### src/rtl/gmem_fill_if.sv
// Command and gmem write-port bundle for the rectangle fill engine.
// master: command source / gmem side; slave: the fill engine.
interface gmem_fill_if #(
    parameter int unsigned ADDR_W  = 17,
    parameter int unsigned COLOR_W = 8
);
    logic               cmd_valid;
    logic               cmd_ready;
    logic [8:0]         cmd_x0;
    logic [7:0]         cmd_y0;
    logic [8:0]         cmd_w;
    logic [7:0]         cmd_h;
    logic [COLOR_W-1:0] cmd_color;
    logic               abort;
    logic               gmem_we;
    logic [ADDR_W-1:0]  gmem_waddr;
    logic [COLOR_W-1:0] gmem_wdat;
    logic               gmem_wready;
    logic               busy;
    logic               done;
    logic               err;

    modport master (
        output cmd_valid, cmd_x0, cmd_y0, cmd_w, cmd_h, cmd_color, abort, gmem_wready,
        input  cmd_ready, gmem_we, gmem_waddr, gmem_wdat, busy, done, err
    );

    modport slave (
        input  cmd_valid, cmd_x0, cmd_y0, cmd_w, cmd_h, cmd_color, abort, gmem_wready,
        output cmd_ready, gmem_we, gmem_waddr, gmem_wdat, busy, done, err
    );
endinterface

### src/rtl/gmem_fill.sv
// Solid-colour rectangle fill into the 320x240 framebuffer: clips the command to the
// screen, then writes one pixel per accepted gmem cycle in row-major order.
module gmem_fill #(
    parameter int unsigned FB_W    = 320,
    parameter int unsigned FB_H    = 240,
    parameter int unsigned ADDR_W  = 17,
    parameter int unsigned COLOR_W = 8
) (
    input logic        clk,
    input logic        rst,
    gmem_fill_if.slave bus
);

    localparam logic [9:0]        FbW10   = 10'(FB_W);
    localparam logic [9:0]        FbH10   = 10'(FB_H);
    localparam logic [ADDR_W-1:0] RowStep = ADDR_W'(FB_W);

    typedef enum logic [1:0] {StIdle, StClip, StRun} state_e;

    state_e             state_q, state_d;
    logic [8:0]         x0_q, x0_d;
    logic [8:0]         w_q, w_d;
    logic [7:0]         h_q, h_d;
    logic [8:0]         x_q, x_d;
    logic [7:0]         y_q, y_d;
    logic [9:0]         x_end_q, x_end_d;
    logic [9:0]         y_end_q, y_end_d;
    logic [ADDR_W-1:0]  row_base_q, row_base_d;
    logic [COLOR_W-1:0] color_q, color_d;
    logic               we_q, we_d;
    logic [ADDR_W-1:0]  waddr_q, waddr_d;
    logic [COLOR_W-1:0] wdat_q, wdat_d;
    logic               done_q, done_d;
    logic               err_q, err_d;

    logic [9:0]         sum_x, sum_y, x_nxt, y_nxt;
    logic [ADDR_W-1:0]  row_base_c;
    logic               clip_bad;

    // Ten-bit sums so x0+w and y0+h never wrap before clipping.
    assign sum_x      = {1'b0, x0_q} + {1'b0, w_q};
    assign sum_y      = {2'b00, y_q} + {2'b00, h_q};
    assign x_nxt      = {1'b0, x_q} + 10'd1;
    assign y_nxt      = {2'b00, y_q} + 10'd1;
    assign row_base_c = (ADDR_W'(y_q) << 8) + (ADDR_W'(y_q) << 6);
    assign clip_bad   = ({1'b0, x0_q} >= FbW10) || ({2'b00, y_q} >= FbH10) ||
                        (w_q == 9'd0) || (h_q == 8'd0);

    always_comb begin
        state_d    = state_q;
        x0_d       = x0_q;
        w_d        = w_q;
        h_d        = h_q;
        x_d        = x_q;
        y_d        = y_q;
        x_end_d    = x_end_q;
        y_end_d    = y_end_q;
        row_base_d = row_base_q;
        color_d    = color_q;
        we_d       = we_q;
        waddr_d    = waddr_q;
        wdat_d     = wdat_q;
        done_d     = 1'b0;
        err_d      = 1'b0;

        unique case (state_q)
            StIdle: begin
                if (bus.cmd_valid) begin
                    state_d = StClip;
                    x0_d    = bus.cmd_x0;
                    y_d     = bus.cmd_y0;
                    w_d     = bus.cmd_w;
                    h_d     = bus.cmd_h;
                    color_d = bus.cmd_color;
                end
            end
            StClip: begin
                if (bus.abort) begin
                    state_d = StIdle;
                end else if (clip_bad) begin
                    err_d   = 1'b1;
                    state_d = StIdle;
                end else begin
                    x_end_d    = (sum_x > FbW10) ? FbW10 : sum_x;
                    y_end_d    = (sum_y > FbH10) ? FbH10 : sum_y;
                    row_base_d = row_base_c;
                    x_d        = x0_q;
                    we_d       = 1'b1;
                    waddr_d    = row_base_c + ADDR_W'(x0_q);
                    wdat_d     = color_q;
                    state_d    = StRun;
                end
            end
            StRun: begin
                if (bus.abort) begin
                    we_d    = 1'b0;
                    state_d = StIdle;
                end else if (bus.gmem_wready) begin
                    if (x_nxt < x_end_q) begin
                        x_d     = x_q + 9'd1;
                        waddr_d = row_base_q + ADDR_W'(x_nxt);
                    end else if (y_nxt < y_end_q) begin
                        // Row wrap folds straight into the next address: no bubble.
                        x_d        = x0_q;
                        y_d        = y_q + 8'd1;
                        row_base_d = row_base_q + RowStep;
                        waddr_d    = row_base_q + RowStep + ADDR_W'(x0_q);
                    end else begin
                        we_d    = 1'b0;
                        done_d  = 1'b1;
                        state_d = StIdle;
                    end
                end
            end
            default: begin
                we_d    = 1'b0;
                state_d = StIdle;
            end
        endcase
    end

    always_ff @(posedge clk) begin
        if (rst) begin
            state_q    <= StIdle;
            x0_q       <= '0;
            w_q        <= '0;
            h_q        <= '0;
            x_q        <= '0;
            y_q        <= '0;
            x_end_q    <= '0;
            y_end_q    <= '0;
            row_base_q <= '0;
            color_q    <= '0;
            we_q       <= 1'b0;
            waddr_q    <= '0;
            wdat_q     <= '0;
            done_q     <= 1'b0;
            err_q      <= 1'b0;
        end else begin
            state_q    <= state_d;
            x0_q       <= x0_d;
            w_q        <= w_d;
            h_q        <= h_d;
            x_q        <= x_d;
            y_q        <= y_d;
            x_end_q    <= x_end_d;
            y_end_q    <= y_end_d;
            row_base_q <= row_base_d;
            color_q    <= color_d;
            we_q       <= we_d;
            waddr_q    <= waddr_d;
            wdat_q     <= wdat_d;
            done_q     <= done_d;
            err_q      <= err_d;
        end
    end

    assign bus.cmd_ready  = (state_q == StIdle);
    assign bus.busy       = (state_q == StClip) || (state_q == StRun);
    assign bus.gmem_we    = we_q;
    assign bus.gmem_waddr = waddr_q;
    assign bus.gmem_wdat  = wdat_q;
    assign bus.done       = done_q;
    assign bus.err        = err_q;

endmodule

### src/flat_wrapper.sv
// flat-port wrapper written by rule: the top's interface ports become plain ports
module gmem_fill_flat 
#(
    parameter int unsigned FB_W    = 320,
    parameter int unsigned FB_H    = 240,
    parameter int unsigned ADDR_W  = 17,
    parameter int unsigned COLOR_W = 8
)
  (clk, rst, bus_cmd_valid, bus_cmd_x0, bus_cmd_y0, bus_cmd_w, bus_cmd_h, bus_cmd_color, bus_abort, bus_gmem_wready, bus_cmd_ready, bus_gmem_we, bus_gmem_waddr, bus_gmem_wdat, bus_busy, bus_done, bus_err);
  gmem_fill_if #(.ADDR_W(ADDR_W), .COLOR_W(COLOR_W)) bus_i ();
  input logic clk;
  input logic rst;
  input wire logic [$bits(bus_i.cmd_valid)-1:0] bus_cmd_valid;
  input wire logic [$bits(bus_i.cmd_x0)-1:0] bus_cmd_x0;
  input wire logic [$bits(bus_i.cmd_y0)-1:0] bus_cmd_y0;
  input wire logic [$bits(bus_i.cmd_w)-1:0] bus_cmd_w;
  input wire logic [$bits(bus_i.cmd_h)-1:0] bus_cmd_h;
  input wire logic [$bits(bus_i.cmd_color)-1:0] bus_cmd_color;
  input wire logic [$bits(bus_i.abort)-1:0] bus_abort;
  input wire logic [$bits(bus_i.gmem_wready)-1:0] bus_gmem_wready;
  output wire logic [$bits(bus_i.cmd_ready)-1:0] bus_cmd_ready;
  output wire logic [$bits(bus_i.gmem_we)-1:0] bus_gmem_we;
  output wire logic [$bits(bus_i.gmem_waddr)-1:0] bus_gmem_waddr;
  output wire logic [$bits(bus_i.gmem_wdat)-1:0] bus_gmem_wdat;
  output wire logic [$bits(bus_i.busy)-1:0] bus_busy;
  output wire logic [$bits(bus_i.done)-1:0] bus_done;
  output wire logic [$bits(bus_i.err)-1:0] bus_err;
  assign bus_i.cmd_valid = bus_cmd_valid;
  assign bus_i.cmd_x0 = bus_cmd_x0;
  assign bus_i.cmd_y0 = bus_cmd_y0;
  assign bus_i.cmd_w = bus_cmd_w;
  assign bus_i.cmd_h = bus_cmd_h;
  assign bus_i.cmd_color = bus_cmd_color;
  assign bus_i.abort = bus_abort;
  assign bus_i.gmem_wready = bus_gmem_wready;
  assign bus_cmd_ready = bus_i.cmd_ready;
  assign bus_gmem_we = bus_i.gmem_we;
  assign bus_gmem_waddr = bus_i.gmem_waddr;
  assign bus_gmem_wdat = bus_i.gmem_wdat;
  assign bus_busy = bus_i.busy;
  assign bus_done = bus_i.done;
  assign bus_err = bus_i.err;
  gmem_fill #(.FB_W(FB_W), .FB_H(FB_H), .ADDR_W(ADDR_W), .COLOR_W(COLOR_W)) u_core (.clk(clk), .rst(rst), .bus(bus_i));
endmodule
### config.mk
export PLATFORM = asap7
export DESIGN_NAME = gmem_fill_flat
export DESIGN_NICKNAME = d
export VERILOG_FILES = /design/src/rtl/gmem_fill_if.sv /design/src/rtl/gmem_fill.sv /design/src/flat_wrapper.sv
export SDC_FILE = /design/constraint.sdc
export NUM_CORES = 1
export LEC_CHECK = 0
export ABC_AREA = 1
export BUFFER_PORTS_ARGS = -buffer_cell BUFx2_ASAP7_75t_R
export CORE_ASPECT_RATIO = 1.75
export CORE_MARGIN = 0.75
export CORE_UTILIZATION = 60
export CORNER = WC
export CTS_CLUSTER_DIAMETER = 25
export DETAILED_ROUTE_END_ITERATION = 8
export GPL_ROUTABILITY_DRIVEN = 0
export HOLD_SLACK_MARGIN = 10.0
export PLACE_DENSITY = 0.87
export SYNTH_ARGS = -nofsm -noshare
export SYNTH_HDL_FRONTEND = slang
export SYNTH_SLANG_ARGS = --single-unit
### constraint.sdc
# times in ps, capacitances in fF
create_clock -name clk -period 1070 [get_ports clk]
set_clock_uncertainty 5 [all_clocks]
set_input_delay 0 -clock clk [delete_from_list [all_inputs] [get_ports clk]]
set_output_delay 0 -clock clk [all_outputs]
set_load 10 [all_outputs]
* Word level (Yosys, flattened, before mapping) *
Index checks and enable logic that the tools add are counted.

storage, ports and cells
  register bits = 118
  word-level logic and storage cells = 115

cells by class
  $add $sub $neg = 11
  $lt $le $gt $ge = 6
  equality and inequality tests = 13
  muxes and demuxes = 46
  bitwise gates (word level) = 6
  reduce and logical (&&, ||, !) cells = 18

operators with widths
  kind                                                                               number
  17-bit 2-to-1 mux                                                                  12
  17-bit one-hot mux with 2 select lines                                             2
  9-bit 2-to-1 mux                                                                   6
  8-bit 2-to-1 mux                                                                   5
  17-bit by 9-bit adder with 17-bit output                                           2
  10-bit less-than comparator                                                        2
  10-bit 2-to-1 mux                                                                  2
  9-bit one-hot mux with 2 select lines                                              1
  6-bit AND reduction                                                                3
  16-bit by 14-bit adder with 17-bit output                                          1
  17-bit by 10-bit adder with 17-bit output                                          1
  17-bit by 9-bit adder with 17-bit output (second input constant)                   1
  8-bit one-hot mux with 2 select lines                                              1
  2-bit 2-to-1 mux                                                                   7
  2-bit != test (second input constant)                                              6
  9-bit by 1-bit adder with 10-bit output (second input constant)                    1
  9-bit by 9-bit adder with 10-bit output                                            1
  10-bit by 8-bit greater-than comparator with 1-bit output (second input constant)  1
  10-bit by 9-bit greater-than comparator with 1-bit output (second input constant)  1
  8-bit by 1-bit adder with 9-bit output (second input constant)                     1
  8-bit by 8-bit adder with 9-bit output                                             1
  9-bit by 1-bit adder with 9-bit output (second input constant)                     1
  9-bit >= comparator (second input constant)                                        1
  9-bit zero test                                                                    1
  21 further kinds                                                                   39

* Longest topological paths before layout *
Gate-level depths: netlist of the first run.

  depth after elaboration = 7
  gate-level depth with buffers = 16
  mapped depth without buffers = 15

* Worst setup path after synthesis of the first run *
No wires, ideal clock.

  path type = reg-to-reg
  start = register u_core.y_q[1]
  end = register u_core.waddr_q[16] (netlist: u_core.bus.gmem_waddr[16])
  library setup time = 29.9 ps
  data arrival time = 731.1 ps
  required time = 1035.1 ps
  path slack = 304.1 ps
  cell stages (with the launch flop) = 17
  clock period less this slack = 765.9 ps
  cell sequence = DFFHQNx1 BUFx3 INVx1 FAx1 INVx1 AO21x1 OA22x2 FAx1 INVx1 FAx1 OR3x1 NOR2x1 NAND2x1 AND3x1 NOR2x1 OAI21x1 AOI21x1

on the way
  elaborated cells on any way between the ends = 14
  those cells by class = add/sub: 3; order compare: 2; eq/ne: 2; mux: 3; reduce/logical: 4

RTL lines
  item                                       RTL line          source
  start, declared                            gmem_fill.sv:25   logic [7:0] y_q, y_d;
  start signal, assigned                     gmem_fill.sv:145  y_q <= y_d;
  16-bit by 14-bit adder with 17-bit output  gmem_fill.sv:45   assign row_base_c = (ADDR_W'(y_q) << 8) + (ADDR_W'(y_q) << 6);
  net u_core.row_base_c[7]                   gmem_fill.sv:37   logic [ADDR_W-1:0] row_base_c;
  17-bit by 9-bit adder with 17-bit output   gmem_fill.sv:89   waddr_d = row_base_c + ADDR_W'(x0_q);
  17-bit 2-to-1 mux                          gmem_fill.sv:80   end else if (clip_bad) begin
  17-bit 2-to-1 mux                          gmem_fill.sv:78   if (bus.abort) begin
  17-bit one-hot mux with 2 select lines     gmem_fill.sv:66   unique case (state_q)
  end signal, assigned                       gmem_fill.sv:151  waddr_q <= waddr_d;
  end, declared                              gmem_fill.sv:31   logic [ADDR_W-1:0] waddr_q, waddr_d;

The timed path passes the listed nets, and every way through them passes these cells. The select of a mux whose other input is x is not followed.
A chain may end at the register's enable or synchronous reset.

* Final worst setup path of the first run *
  start = register u_core.y_q[0]
  end = register u_core.waddr_q[16] (netlist: u_core.bus.gmem_waddr[16])

on the way
  longest elaborated chain between the ends = 6
  elaborated cells on any way between the ends = 14
  those cells by class = add/sub: 3; order compare: 2; eq/ne: 2; mux: 3; reduce/logical: 4

ends and longest elaborated chain
  item
  branches (longest 6 deep; another with 16-bit by 14-bit adder with 17-bit output)

Several ways; the timed one is not identified. The select of a mux whose other input is x is not followed.

==> reports/qor.csv, run 1 <==
metric,value,unit
worst_skew_pair.late_latency,101,ps
placed_cells_incl_taps,1200,
cts.clk_slew.worst_paths,50,ps
finalHoldViolations,0,
post_syn_nets,1093,
flow.area_growth_from_synthesis,16.1,%
routed_via_density,6.81,
num_antenna_cells,0,
multi_input_area,77.9,µm²
cell_with_the_biggest_individual_delay_on_the_critical_path,DFFHQNx1,
synth_cells,1034,
share_of_cells_above_drive_strength_1,39.0,%
fp.coreArea,199,µm²
grt_start_max_net_pins,41,
grtUsagem2,25.3,%
total_power,0.258,mW
status,finished clean,
fp-row-count,69,
worst_endpoint_required_time,1142,ps
die_w,12.2,µm
critPathBufInv,2,
filler_cell_count,882,
clock_tree.root_cell,BUFx4,
finalNonFillerCells,1377,
post_synth_instance_area,121,µm²
place.port_buffers,76,
crit_path_max_incr_delay,173,ps
path_cells,"NOR2x2, FAx1, INVx1, AO21x1, OA22x2, FAx1, INVx1, FAx1, OR3x1, NOR2x1, NAND2x1, AND3x1, NOR2x1, OAI21x1, AOI21x1",
m3_usage,31.9,%
die_area,247,µm²
vdd.ir_drop.worst,0.816,mV
ant_nets,0,
synth.lib_cells_used.distinct,31,
synthArstFlopShare,0,%
cts_made_buffers,9,
fraction_of_the_yosys_area_taken_by_sequential_cells,26.4,%
grt.total_usage,13.2,%
max_cap_viol_count,0,
first_global_vias,9071,
seqCellArea,31.8,µm²
post-synth-top-area-fraction,26.4,%
nets,1293,
path_delay_family,simple AND/OR/NAND/NOR gates,
die_y,20.3,µm
critical-path-top-cell-by-count,FAx1,
yosysWarnings,1,
critPathCaptureType,flip-flop,
fin_hold_ws,17.7,ps
postSynthRegisterBits,109,
synth_top_flop_cell,DFFHQNx1,
cts_buffer_depth,2,
first_pass_iters,4,
drt-total-wl,2.62,mm
power-per-cell-area,1840,nW/µm²
htree_levels,3,
dp.final_hpwl,1.70,mm
synth.top_cells.by_area,"DFFHQNx1 26%, AOI21x1 9.1%, OA21x2 8.0%",
layout_worst_path_cycle_share,80.7,%
period_minus_slack,864,ps
power_leakage,1730,nW
worstMarginPinSlew,270,ps
post_synth_most_frequent_cells,"139 x INVx1, 109 x DFFHQNx1, 109 x NAND2x1, 96 x NOR2x1, 95 x OA21x2",
drv_slew,0,
grt_first_pass_wirelength,4.23,mm
global_route_hottest_layer,M3,
count_of_boundary_i_o_pins,77,
avgSynthCellArea,0.117,µm²
rsz0062_at_grt,no,
cts_tree,done,
initial_core_util,60.5,%
clock_sinks,109,
crit_path_start_kind,flip-flop,
worst-path-max-fanout,13,
synth_largest_area_cell,DFFHQNx1,
grt-ovfl-total,0,
category_of_the_critical_setup_timing_path,flip-flop to flip-flop,
setup_violations,0,
rel_slew_slack,15.7,%
global_route.usage.m4,2.34,%
synth_most_common_cell,INVx1,
drt_iter0_drc,144,
critical_path_arrival,935,ps
min_path_type,input pin to flip-flop,
final.setup.tns,0,ps
via_count,9384,
post_drt_wl_per_cell,1.91,µm
fmax,1160,MHz
route.detailed.drc,0,
per-stage QoR:
| step | worst slack (ps) | utilization (%) | cell area [µm²] |
|---|---|---|---|
| floorplan | 304 | - | 121 |
| global placement | 240 | 63.5 | 126 |
| detailed placement | 226 | 63.5 | 126 |
| CTS | 213 | 70.3 | 140 |
| global route | 172 | 70.3 | 140 |
| finish | 206 | 70.3 | 140 |
metal layers:
| layer | vias to the layer above | wire, µm | part of all wire (%) |
|---|---|---|---|
| M7 | - | 0 | 0 |
| M1 | 3693 | - | - |
| M4 | 66 | 215 | 8.2 |
| M6 | 0 | 0 | 0 |
| M2 | 5106 | 811 | 31 |
| M5 | 0 | 69 | 2.6 |
| M3 | 519 | 1530 | 58 |
registers in the layout (all words and copies together), names as in the netlist, 2 cells and up:
register,cells
u_core.bus.gmem_waddr,17
u_core.row_base_q,11
u_core.w_q,9
u_core.x0_q,9
u_core.x_end_q,9
u_core.x_q,9
u_core.bus.gmem_wdat,8
u_core.color_q,8
u_core.h_q,8
u_core.y_end_q,8
u_core.y_q,8
u_core.state_q,2
what timing repair did:
item                                    CTS  global route
setup buffers                             0             0
endpoints found under the setup margin    0             0
hold buffers                            161             0
resized for setup                         0             0
hold endpoints to repair                 81             0
layout by cell type, fill, tap and decap left out, types with 2 or more instances in the layout:
master and count:
NAND2x1 109, AOI211x1 2, AND2x2 38, FAx1 12
OA21x2 95, AND4x1 4, NOR3x1 9, AOI21x1 94
AO21x1 70, OR2x2 13, INVx1 136, NAND3x1 23
INVx5 2, AO22x1 2, NOR2x1 96, MAJx2 6
OR3x1 13, BUFx2 245, BUFx4 10, OAI21x1 55
XOR2x2 45, NOR2x2 3, XNOR2x2 9, OR4x1 3
INVx2 6, NAND2x2 3, DFFHQNx1 109, AND3x1 18
worst paths after layout:
check / cells after the start / from / to / slack, ps
worst max register to register: 15 / u_core.y_q[0] / u_core.bus.gmem_waddr[16] / 206
worst min register to register: 2 / u_core.x_end_q[4] / u_core.x_end_q[4] / 93
worst min-delay path: 6 / bus_cmd_y0[7] / u_core.y_q[7] / 18
worst max-delay path: 15 / u_core.y_q[0] / u_core.bus.gmem_waddr[16] / 206
tightest hold or removal path, stage by stage:
cell and delay, ps:
BUFx2 23, BUFx2 26, BUFx2 27, AO21x1 33
NAND3x1 25, AOI21x1 17
power by group:
| group | switching, mW | leakage, nW | internal, mW |
|---|---|---|---|
| registers | 0.00780 | 290 | 0.102 |
| logic | 0.0506 | 1410 | 0.0428 |
| clock network | 0.0341 | 28.6 | 0.0183 |
area by class of cell:
class | count | area share, %
Inverter | 142 | 4.50
Timing Repair Buffer | 247 | 12.9
Sequential cell | 109 | 22.7
Clock buffer | 11 | 0.854
Clock inverter | 5 | 0.510
Multi-Input combinational cell | 725 | 55.7
Tap cell | 138 | 2.87
cells by family (layout without fill, tap and decap cells):
kind of cell               after synthesis  after routing  share of synthesized area [%]
AOI/OAI and AO/OA                      321            321                           28.4
xor gates and xnor gates                54             54                           7.18
adders and majority gates               18             18                           2.68
buffers and inverters                  200            405                           9.02
DFF                                    109            109                           26.4
and+or+nand+nor                        332            332                           26.4
Note: power is estimated with default switching activity, not from simulation.
==> run 2: changes to the inputs <==
--- a/config.mk
+++ b/config.mk
@@ -5,17 +5,17 @@
 export SDC_FILE = /design/constraint.sdc
 export NUM_CORES = 1
 export LEC_CHECK = 0
-export ABC_AREA = 1
+export ABC_AREA = 0
 export BUFFER_PORTS_ARGS = -buffer_cell BUFx2_ASAP7_75t_R
 export CORE_ASPECT_RATIO = 1.75
 export CORE_MARGIN = 0.75
-export CORE_UTILIZATION = 60
+export CORE_UTILIZATION = 55
 export CORNER = WC
 export CTS_CLUSTER_DIAMETER = 25
 export DETAILED_ROUTE_END_ITERATION = 8
 export GPL_ROUTABILITY_DRIVEN = 0
 export HOLD_SLACK_MARGIN = 10.0
-export PLACE_DENSITY = 0.87
+export PLACE_DENSITY = 0.84
 export SYNTH_ARGS = -nofsm -noshare
 export SYNTH_HDL_FRONTEND = slang
 export SYNTH_SLANG_ARGS = --single-unit
==> constraint.sdc (replaced) <==
# times in ps, capacitances in fF
create_clock -name clk -period 755 [get_ports clk]
set_clock_uncertainty 5 [all_clocks]
set_input_delay 0 -clock clk [delete_from_list [all_inputs] [get_ports clk]]
set_output_delay 0 -clock clk [all_outputs]
set_load 10 [all_outputs]
==> reports/qor.csv, run 2 <==
metric,value,unit,change
grt.total_usage,11.9,%,was 13.2%
vdd.ir_drop.worst,1.20,mV,was 0.816 mV
num_antenna_cells,0,,unchanged
min_path_type,input pin to flip-flop,,unchanged
period_minus_slack,735,ps,was 864 ps
layout_common_cells,"272 x BUFx2, 109 x DFFHQNx1, 99 x INVx1",,"was 245 x BUFx2, 136 x INVx1, 109 x NAND2x1, 109 x DFFHQNx1, 96 x NOR2x1"
largest_register_ff_count,17,,unchanged
critical_path_arrival,813,ps,was 935 ps
power_leakage,1680,nW,was 1730 nW
drt-total-wl,2.66,mm,was 2.62 mm
min_path_cells,5,,was 6
r2r.worst_path.cells,14,,was 15
post-synth-top-area-fraction,26.9,%,was 26.4%
nets,1179,,"was 1,293"
synth_largest_area_cell,DFFHQNx1,,unchanged
share_of_cells_above_drive_strength_1,50.2,%,was 39.0%
final_common_cell,BUFx2,,unchanged
synth_top_flop_cell,DFFHQNx1,,unchanged
place.port_buffers,76,,unchanged
routed-wl-m4,228,µm,was 215 µm
critical_path.reg2reg.endpoint,u_core.bus.gmem_waddr[15],,was u_core.bus.gmem_waddr[16]
fp-row-count,71,,was 69
finalNonFillerCells,1267,,"was 1,377"
cts.clk_slew.worst_paths,49,ps,was 50 ps
max_cap_viol_count,0,,unchanged
dpl_cell_area,119,µm²,was 126 µm²
clock_tree.root_cell,BUFx4,,unchanged
final.setup.tns,0,ps,unchanged
rel_slew_slack,28.6,%,was 15.7%
initial_core_util,55.7,%,was 60.5%
grt-ovfl-total,0,,unchanged
multi_input_area,69.9,µm²,was 77.9 µm²
worst_endpoint_required_time,833,ps,was 1142 ps
pre_cts_ws,8.85,ps,was 226 ps
layout_worst_path_cycle_share,97.4,%,was 80.7%
filler_cell_count,982,,was 882
crit_path_start_kind,flip-flop,,unchanged
category_of_the_critical_setup_timing_path,flip-flop to flip-flop,,unchanged
count_of_boundary_i_o_pins,77,,unchanged
fmax,1360,MHz,was 1160 MHz
drv_slew,0,,unchanged
post_syn_nets,1047,,"was 1,093"
first_pass_iters,4,,unchanged
dp.final_hpwl,1.78,mm,was 1.70 mm
finish.utilization,62.9,%,was 70.3%
htree_levels,3,,unchanged
ant_nets,0,,unchanged
cts_made_buffers,9,,unchanged
yosysWarnings,1,,unchanged
status,finished clean,,unchanged
worst_setup_margin,19.9,ps,was 206 ps
first_global_vias,8878,,"was 9,071"
route.m3.wl,1.54,mm,was 1.53 mm
worst_skew_pair.late_latency,106,ps,was 101 ps
die_y,20.9,µm,was 20.3 µm
flow.area_growth_from_synthesis,12.9,%,was 16.1%
hold-path-endpoint,u_core.y_q[7],,unchanged
hold_path.startpoint,bus_cmd_y0[7],,unchanged
finalHoldViolations,0,,unchanged
post_synth_most_frequent_cells,"146 x BUFx2, 109 x DFFHQNx1, 103 x INVx1, 82 x OA211x2, 66 x AO21x1",,"was 139 x INVx1, 109 x DFFHQNx1, 109 x NAND2x1, 96 x NOR2x1, 95 x OA21x2"
routed_via_density,7.38,,was 6.81
cts_tree,done,,unchanged
synth_most_common_cell,BUFx2,,was INVx1
cts_buffer_depth,2,,unchanged
post_drt_wl_per_cell,2.10,µm,was 1.91 µm
worstMarginPinSlew,229,ps,was 270 ps
fraction_of_the_yosys_area_taken_by_sequential_cells,26.9,%,was 26.4%
worst-path-max-fanout,15,,was 13
grt_first_pass_wirelength,4.13,mm,was 4.23 mm
m2_length,809,µm,was 811 µm
post_synth_instance_area,118,µm²,was 121 µm²
via_count,9353,,"was 9,384"
power-per-cell-area,2900,nW/µm²,was 1840 nW/µm²
synth.lib_cells_used.distinct,44,,was 31
postSynthRegisterBits,109,,unchanged
critPathCaptureType,flip-flop,,unchanged
synth.top_cells.by_area,"DFFHQNx1 27%, BUFx2 9.0%, OA211x2 8.1%",,"was DFFHQNx1 26%, AOI21x1 9.1%, OA21x2 8.0%"
grt_start_max_net_pins,70,,was 41
r2r_start,u_core.y_q[0],,unchanged
setup_violations,0,,unchanged
die_area,263,µm²,was 247 µm²
synth_cells,988,,"was 1,034"
clock_sinks,109,,unchanged
placed_cells_incl_taps,1089,,"was 1,200"
drt_iter0_drc,152,,was 144
synthArstFlopShare,0,%,unchanged
avgSynthCellArea,0.120,µm²,was 0.117 µm²
seqCellArea,31.8,µm²,unchanged
route.detailed.drc,0,,unchanged
fp.coreArea,212,µm²,was 199 µm²
rrSetupSlack,20,ps,was 206 ps
die_w,12.6,µm,was 12.2 µm
final_area,133,µm²,was 140 µm²
-- run 2: cell count changes in the layout (fill, tap and decap cells not counted), moves of 26 or more --
cell,delta
AO32x1,+29
AOI21x1,-80
OA21x2,-74
OAI21x1,-37
NOR2x1,-72
OA211x2,+81
OR3x1,+31
XNOR2x2,+33
BUFx2,+27
XOR2x2,-26
INVx1,-37
NAND2x1,-56
-- run 2: layout make-up --
| class | instances | share of cell area (%) |
|---|---|---|
| Timing Repair Buffer | 279 | 15.4 |
| Sequential cell | 109 | 23.8 |
| Multi-Input combinational cell | 617 | 52.4 |
| Tap cell | 142 | 3.10 |
| Clock inverter | 3 | 0.262 |
| Clock buffer | 13 | 1.55 |
| Inverter | 104 | 3.48 |
-- run 2: how the worst max path moves through the flow --
stage | slack (ps) | end | start
final | 20 | u_core.bus.gmem_waddr[15] | u_core.y_q[0]
after global routing | -2 | u_core.bus.gmem_waddr[15] | u_core.y_q[0]
after CTS | 0.5 | u_core.bus.gmem_waddr[15] | u_core.y_q[0]
after detailed placement | 9 | u_core.bus.gmem_waddr[15] | u_core.y_q[0]
after global placement | 26 | u_core.y_end_q[4] | u_core.y_q[2]
after floorplan | -34 | u_core.bus.gmem_waddr[15] | u_core.y_q[2]
-- run 2: cells by family (layout without fill, tap and decap cells) --
group | Yosys count | in the layout | synth area share (%)
fa+ha+maj | 24 | 24 | 3.41
compound gates | 278 | 278 | 27.7
buf+inv | 262 | 399 | 14.0
simple gates | 253 | 253 | 19.5
flops | 109 | 109 | 26.9
xor+xnor | 62 | 62 | 8.43
-- run 2: metrics by stage --
stage                     power, mW  hold WS [ps]
after floorplan               0.274          11.9
after global placement        0.282          45.8
after detailed placement      0.283          47.2
after CTS                     0.382          10.1
after global routing          0.396          10.2
final                         0.387          14.6
-- run 2: report_power, final --
part	internal, mW	switching (mW)	leakage [nW]
Combinational	0.0668	0.0675	1340
Sequential	0.146	0.0108	291
Clock	0.0455	0.0488	46.2
Total	0.259	0.127	1680
-- run 2: repair_timing --
item / in CTS / in global routing
setup endpoints to repair: 0 / 5
endpoints found under the hold margin: 53 / 18
resized for setup: 0 / 3
setup buffers: 0 / 3
hold buffers: 141 / 18
-- run 2: per-layer routing --
metal  vias to the layer above  track usage, %  part of all wire [%]
M1                        3594               -                     -
M2                        5070            22.4                    30
M3                         598            29.1                    58
M4                          87            2.31                   8.6
M5                           2            3.04                   2.9
M6                           2               0                     0
M7                           -           0.129                  0.11
-- run 2: worst max-delay path: stages (launching register included) --
cell	delay [ps]
DFFHQNx1	89
BUFx5	54
NOR2x2	27
FAx1	41
MAJx2	48
MAJx2	36
INVx2	14
FAx1	31
INVx1	31
FAx1	120
OR2x2	57
MAJx2	43
XNOR2x2	43
OA211x2	36
AO32x1	38
==> run 3: changes to the inputs <==
--- a/config.mk
+++ b/config.mk
@@ -5,7 +5,7 @@
 export SDC_FILE = /design/constraint.sdc
 export NUM_CORES = 1
 export LEC_CHECK = 0
-export ABC_AREA = 0
+export ABC_AREA = 1
 export BUFFER_PORTS_ARGS = -buffer_cell BUFx2_ASAP7_75t_R
 export CORE_ASPECT_RATIO = 1.75
 export CORE_MARGIN = 0.75
==> reports/qor.csv, run 3 (synthesis results as in run 1) <==
metric,value,unit,change
status,finished clean,,unchanged
fmax,1370,MHz,was 1360 MHz
first_global_vias,9130,,"was 8,878"
worst-path-max-fanout,6,,was 15
die_y,21.1,µm,was 20.9 µm
final_common_cell,BUFx2,,unchanged
fp.coreArea,217,µm²,was 212 µm²
dp.final_hpwl,1.76,mm,was 1.78 mm
ant_nets,0,,unchanged
placed_cells_incl_taps,1225,,"was 1,089"
drt_iter0_drc,89,,was 152
drv_slew,0,,unchanged
top_layer_reached_by_signal_wires,M5,,was M7
clock_tree.root_cell,BUFx4,,unchanged
nets,1315,,"was 1,179"
rsz0062_at_grt,no,,
grt_start_max_net_pins,42,,was 70
setup_violations,0,,unchanged
grt-ovfl-total,0,,unchanged
cts_tree,done,,unchanged
route.m3.wl,1.47,mm,was 1.54 mm
grt.total_usage,12.0,%,was 11.9%
route.detailed.drc,0,,unchanged
clock_sinks,109,,unchanged
drt-total-wl,2.55,mm,was 2.66 mm
r2r_start,u_core.y_q[3],,was u_core.y_q[0]
power-per-cell-area,2580,nW/µm²,was 2900 nW/µm²
largest_register_ff_count,17,,unchanged
worst_endpoint_required_time,828,ps,was 833 ps
worstSetupStartpoint,u_core.y_q[3],,was u_core.y_q[0]
crit_path_start_kind,flip-flop,,unchanged
critPathCaptureType,flip-flop,,unchanged
die_area,268,µm²,was 263 µm²
cts.clk_slew.worst_paths,50,ps,was 49 ps
fin_hold_ws,14.5,ps,was 14.6 ps
first_pass_iters,4,,unchanged
post_drt_wl_per_cell,1.82,µm,was 2.10 µm
htree_levels,3,,unchanged
routed_via_density,6.64,,was 7.38
category_of_the_critical_setup_timing_path,flip-flop to flip-flop,,unchanged
via_count,9326,,"was 9,353"
power_leakage,1760,nW,was 1680 nW
place.port_buffers,76,,unchanged
flow.area_growth_from_synthesis,17.6,%,was 12.9%
vdd.ir_drop.worst,1.19,mV,was 1.20 mV
cts_made_buffers,9,,unchanged
cts_buffer_depth,2,,unchanged
min_path_type,input pin to flip-flop,,unchanged
grt_first_pass_wirelength,4.16,mm,was 4.13 mm
worst_skew_pair.late_latency,106,ps,about the same
final.setup.tns,0,ps,unchanged
critical_path_arrival,802,ps,was 813 ps
finish.utilization,65.3,%,was 62.9%
worstMarginPinSlew,248,ps,was 229 ps
routed-wl-m4,217,µm,was 228 µm
period_minus_slack,729,ps,was 735 ps
max_cap_viol_count,0,,unchanged
cts-resized-gates,0,,unchanged
num_antenna_cells,0,,unchanged
total_power,0.366,mW,was 0.387 mW
fp-row-count,72,,was 71
count_of_boundary_i_o_pins,77,,unchanged
layout_worst_path_cycle_share,96.6,%,was 97.4%
rel_slew_slack,22.6,%,was 28.6%
layout_common_cells,"267 x BUFx2, 135 x INVx1, 109 x NAND2x1, 109 x DFFHQNx1, 96 x NOR2x1",,"was 272 x BUFx2, 109 x DFFHQNx1, 99 x INVx1"
hold_path.startpoint,bus_cmd_y0[2],,was bus_cmd_y0[7]
finalHoldViolations,0,,unchanged
m2_length,792,µm,was 809 µm
finalNonFillerCells,1405,,"was 1,267"
share_of_cells_above_drive_strength_1,40.1,%,was 50.2%
initial_core_util,55.5,%,was 55.7%
die_w,12.7,µm,was 12.6 µm
[run 3: changes by cell type in the layout (fill, tap and decap cells not counted), sizes merged, moves of 20 or more]
cell   change
AO32      -29
XNOR2     -34
OAI21     +37
NAND3     +22
NOR2      +73
OA21      +74
OR2       -20
NAND2     +59
OA211     -81
AOI21     +80
OR3       -33
XOR2      +26
INV       +39
[run 3: final timing paths]
check / cells after the start / end / slack [ps]
max: 15 / u_core.bus.gmem_waddr[16] / 26
min: 6 / u_core.y_q[2] / 15
max reg2reg: 15 / u_core.bus.gmem_waddr[16] / 26
min reg2reg: 2 / u_core.bus.gmem_waddr[10] / 93
[run 3: worst max-delay path, stage by stage (launching register included)]
cell and delay (ps):
DFFHQNx1 94, INVx2 37, FAx1 49, BUFx2 49
AOI21x1 15, OA22x2 46, FAx1 33, INVx1 29
FAx1 115, OR3x1 79, NOR2x1 30, NAND2x1 23
AND3x1 30, NOR2x1 22, OAI21x1 24, AOI21x1 19
[run 3: metal layers]
layer	vias to the layer above	track usage, %
M2	4991	21.9
M4	72	2.28
M1	3736	-
M6	0	0
M7	-	0
M3	527	29.8
M5	0	3.19
[run 3: area by class of cell]
type | instances | area (µm²)
fillers | 1019 | 75.4
clock buffers | 11 | 1.24
multi-input cells | 725 | 77.9
well taps | 144 | 4.20
inverters | 142 | 6.31
repair buffers | 269 | 19.7
flip-flops and latches | 109 | 31.8
clock inverters | 5 | 0.700
[run 3: power by group]
group,total (mW),switching (mW),internal (mW)
combinational,0.136,0.0732,0.0616
clock,0.0755,0.0489,0.0266
sequential,0.154,0.00875,0.145
total,0.366,0.131,0.233
[run 3: through the flow]
| step | cell area (µm²) | worst slack (ps) |
|---|---|---|
| 2_1_floorplan | 121 | 4.20 |
| 4_1_cts | 142 | 16.8 |
| 5_1_grt | 142 | 0.541 |
| 6_report | 142 | 25.6 |
| 3_5_place_dp | 128 | 29.7 |
| 3_3_place_gp | 128 | 46.1 |
[run 3: timing repair]
action	in CTS	in global routing
endpoints found under the hold margin	83	0
setup buffers	0	1
setup endpoints to repair	0	2
hold buffers	163	0
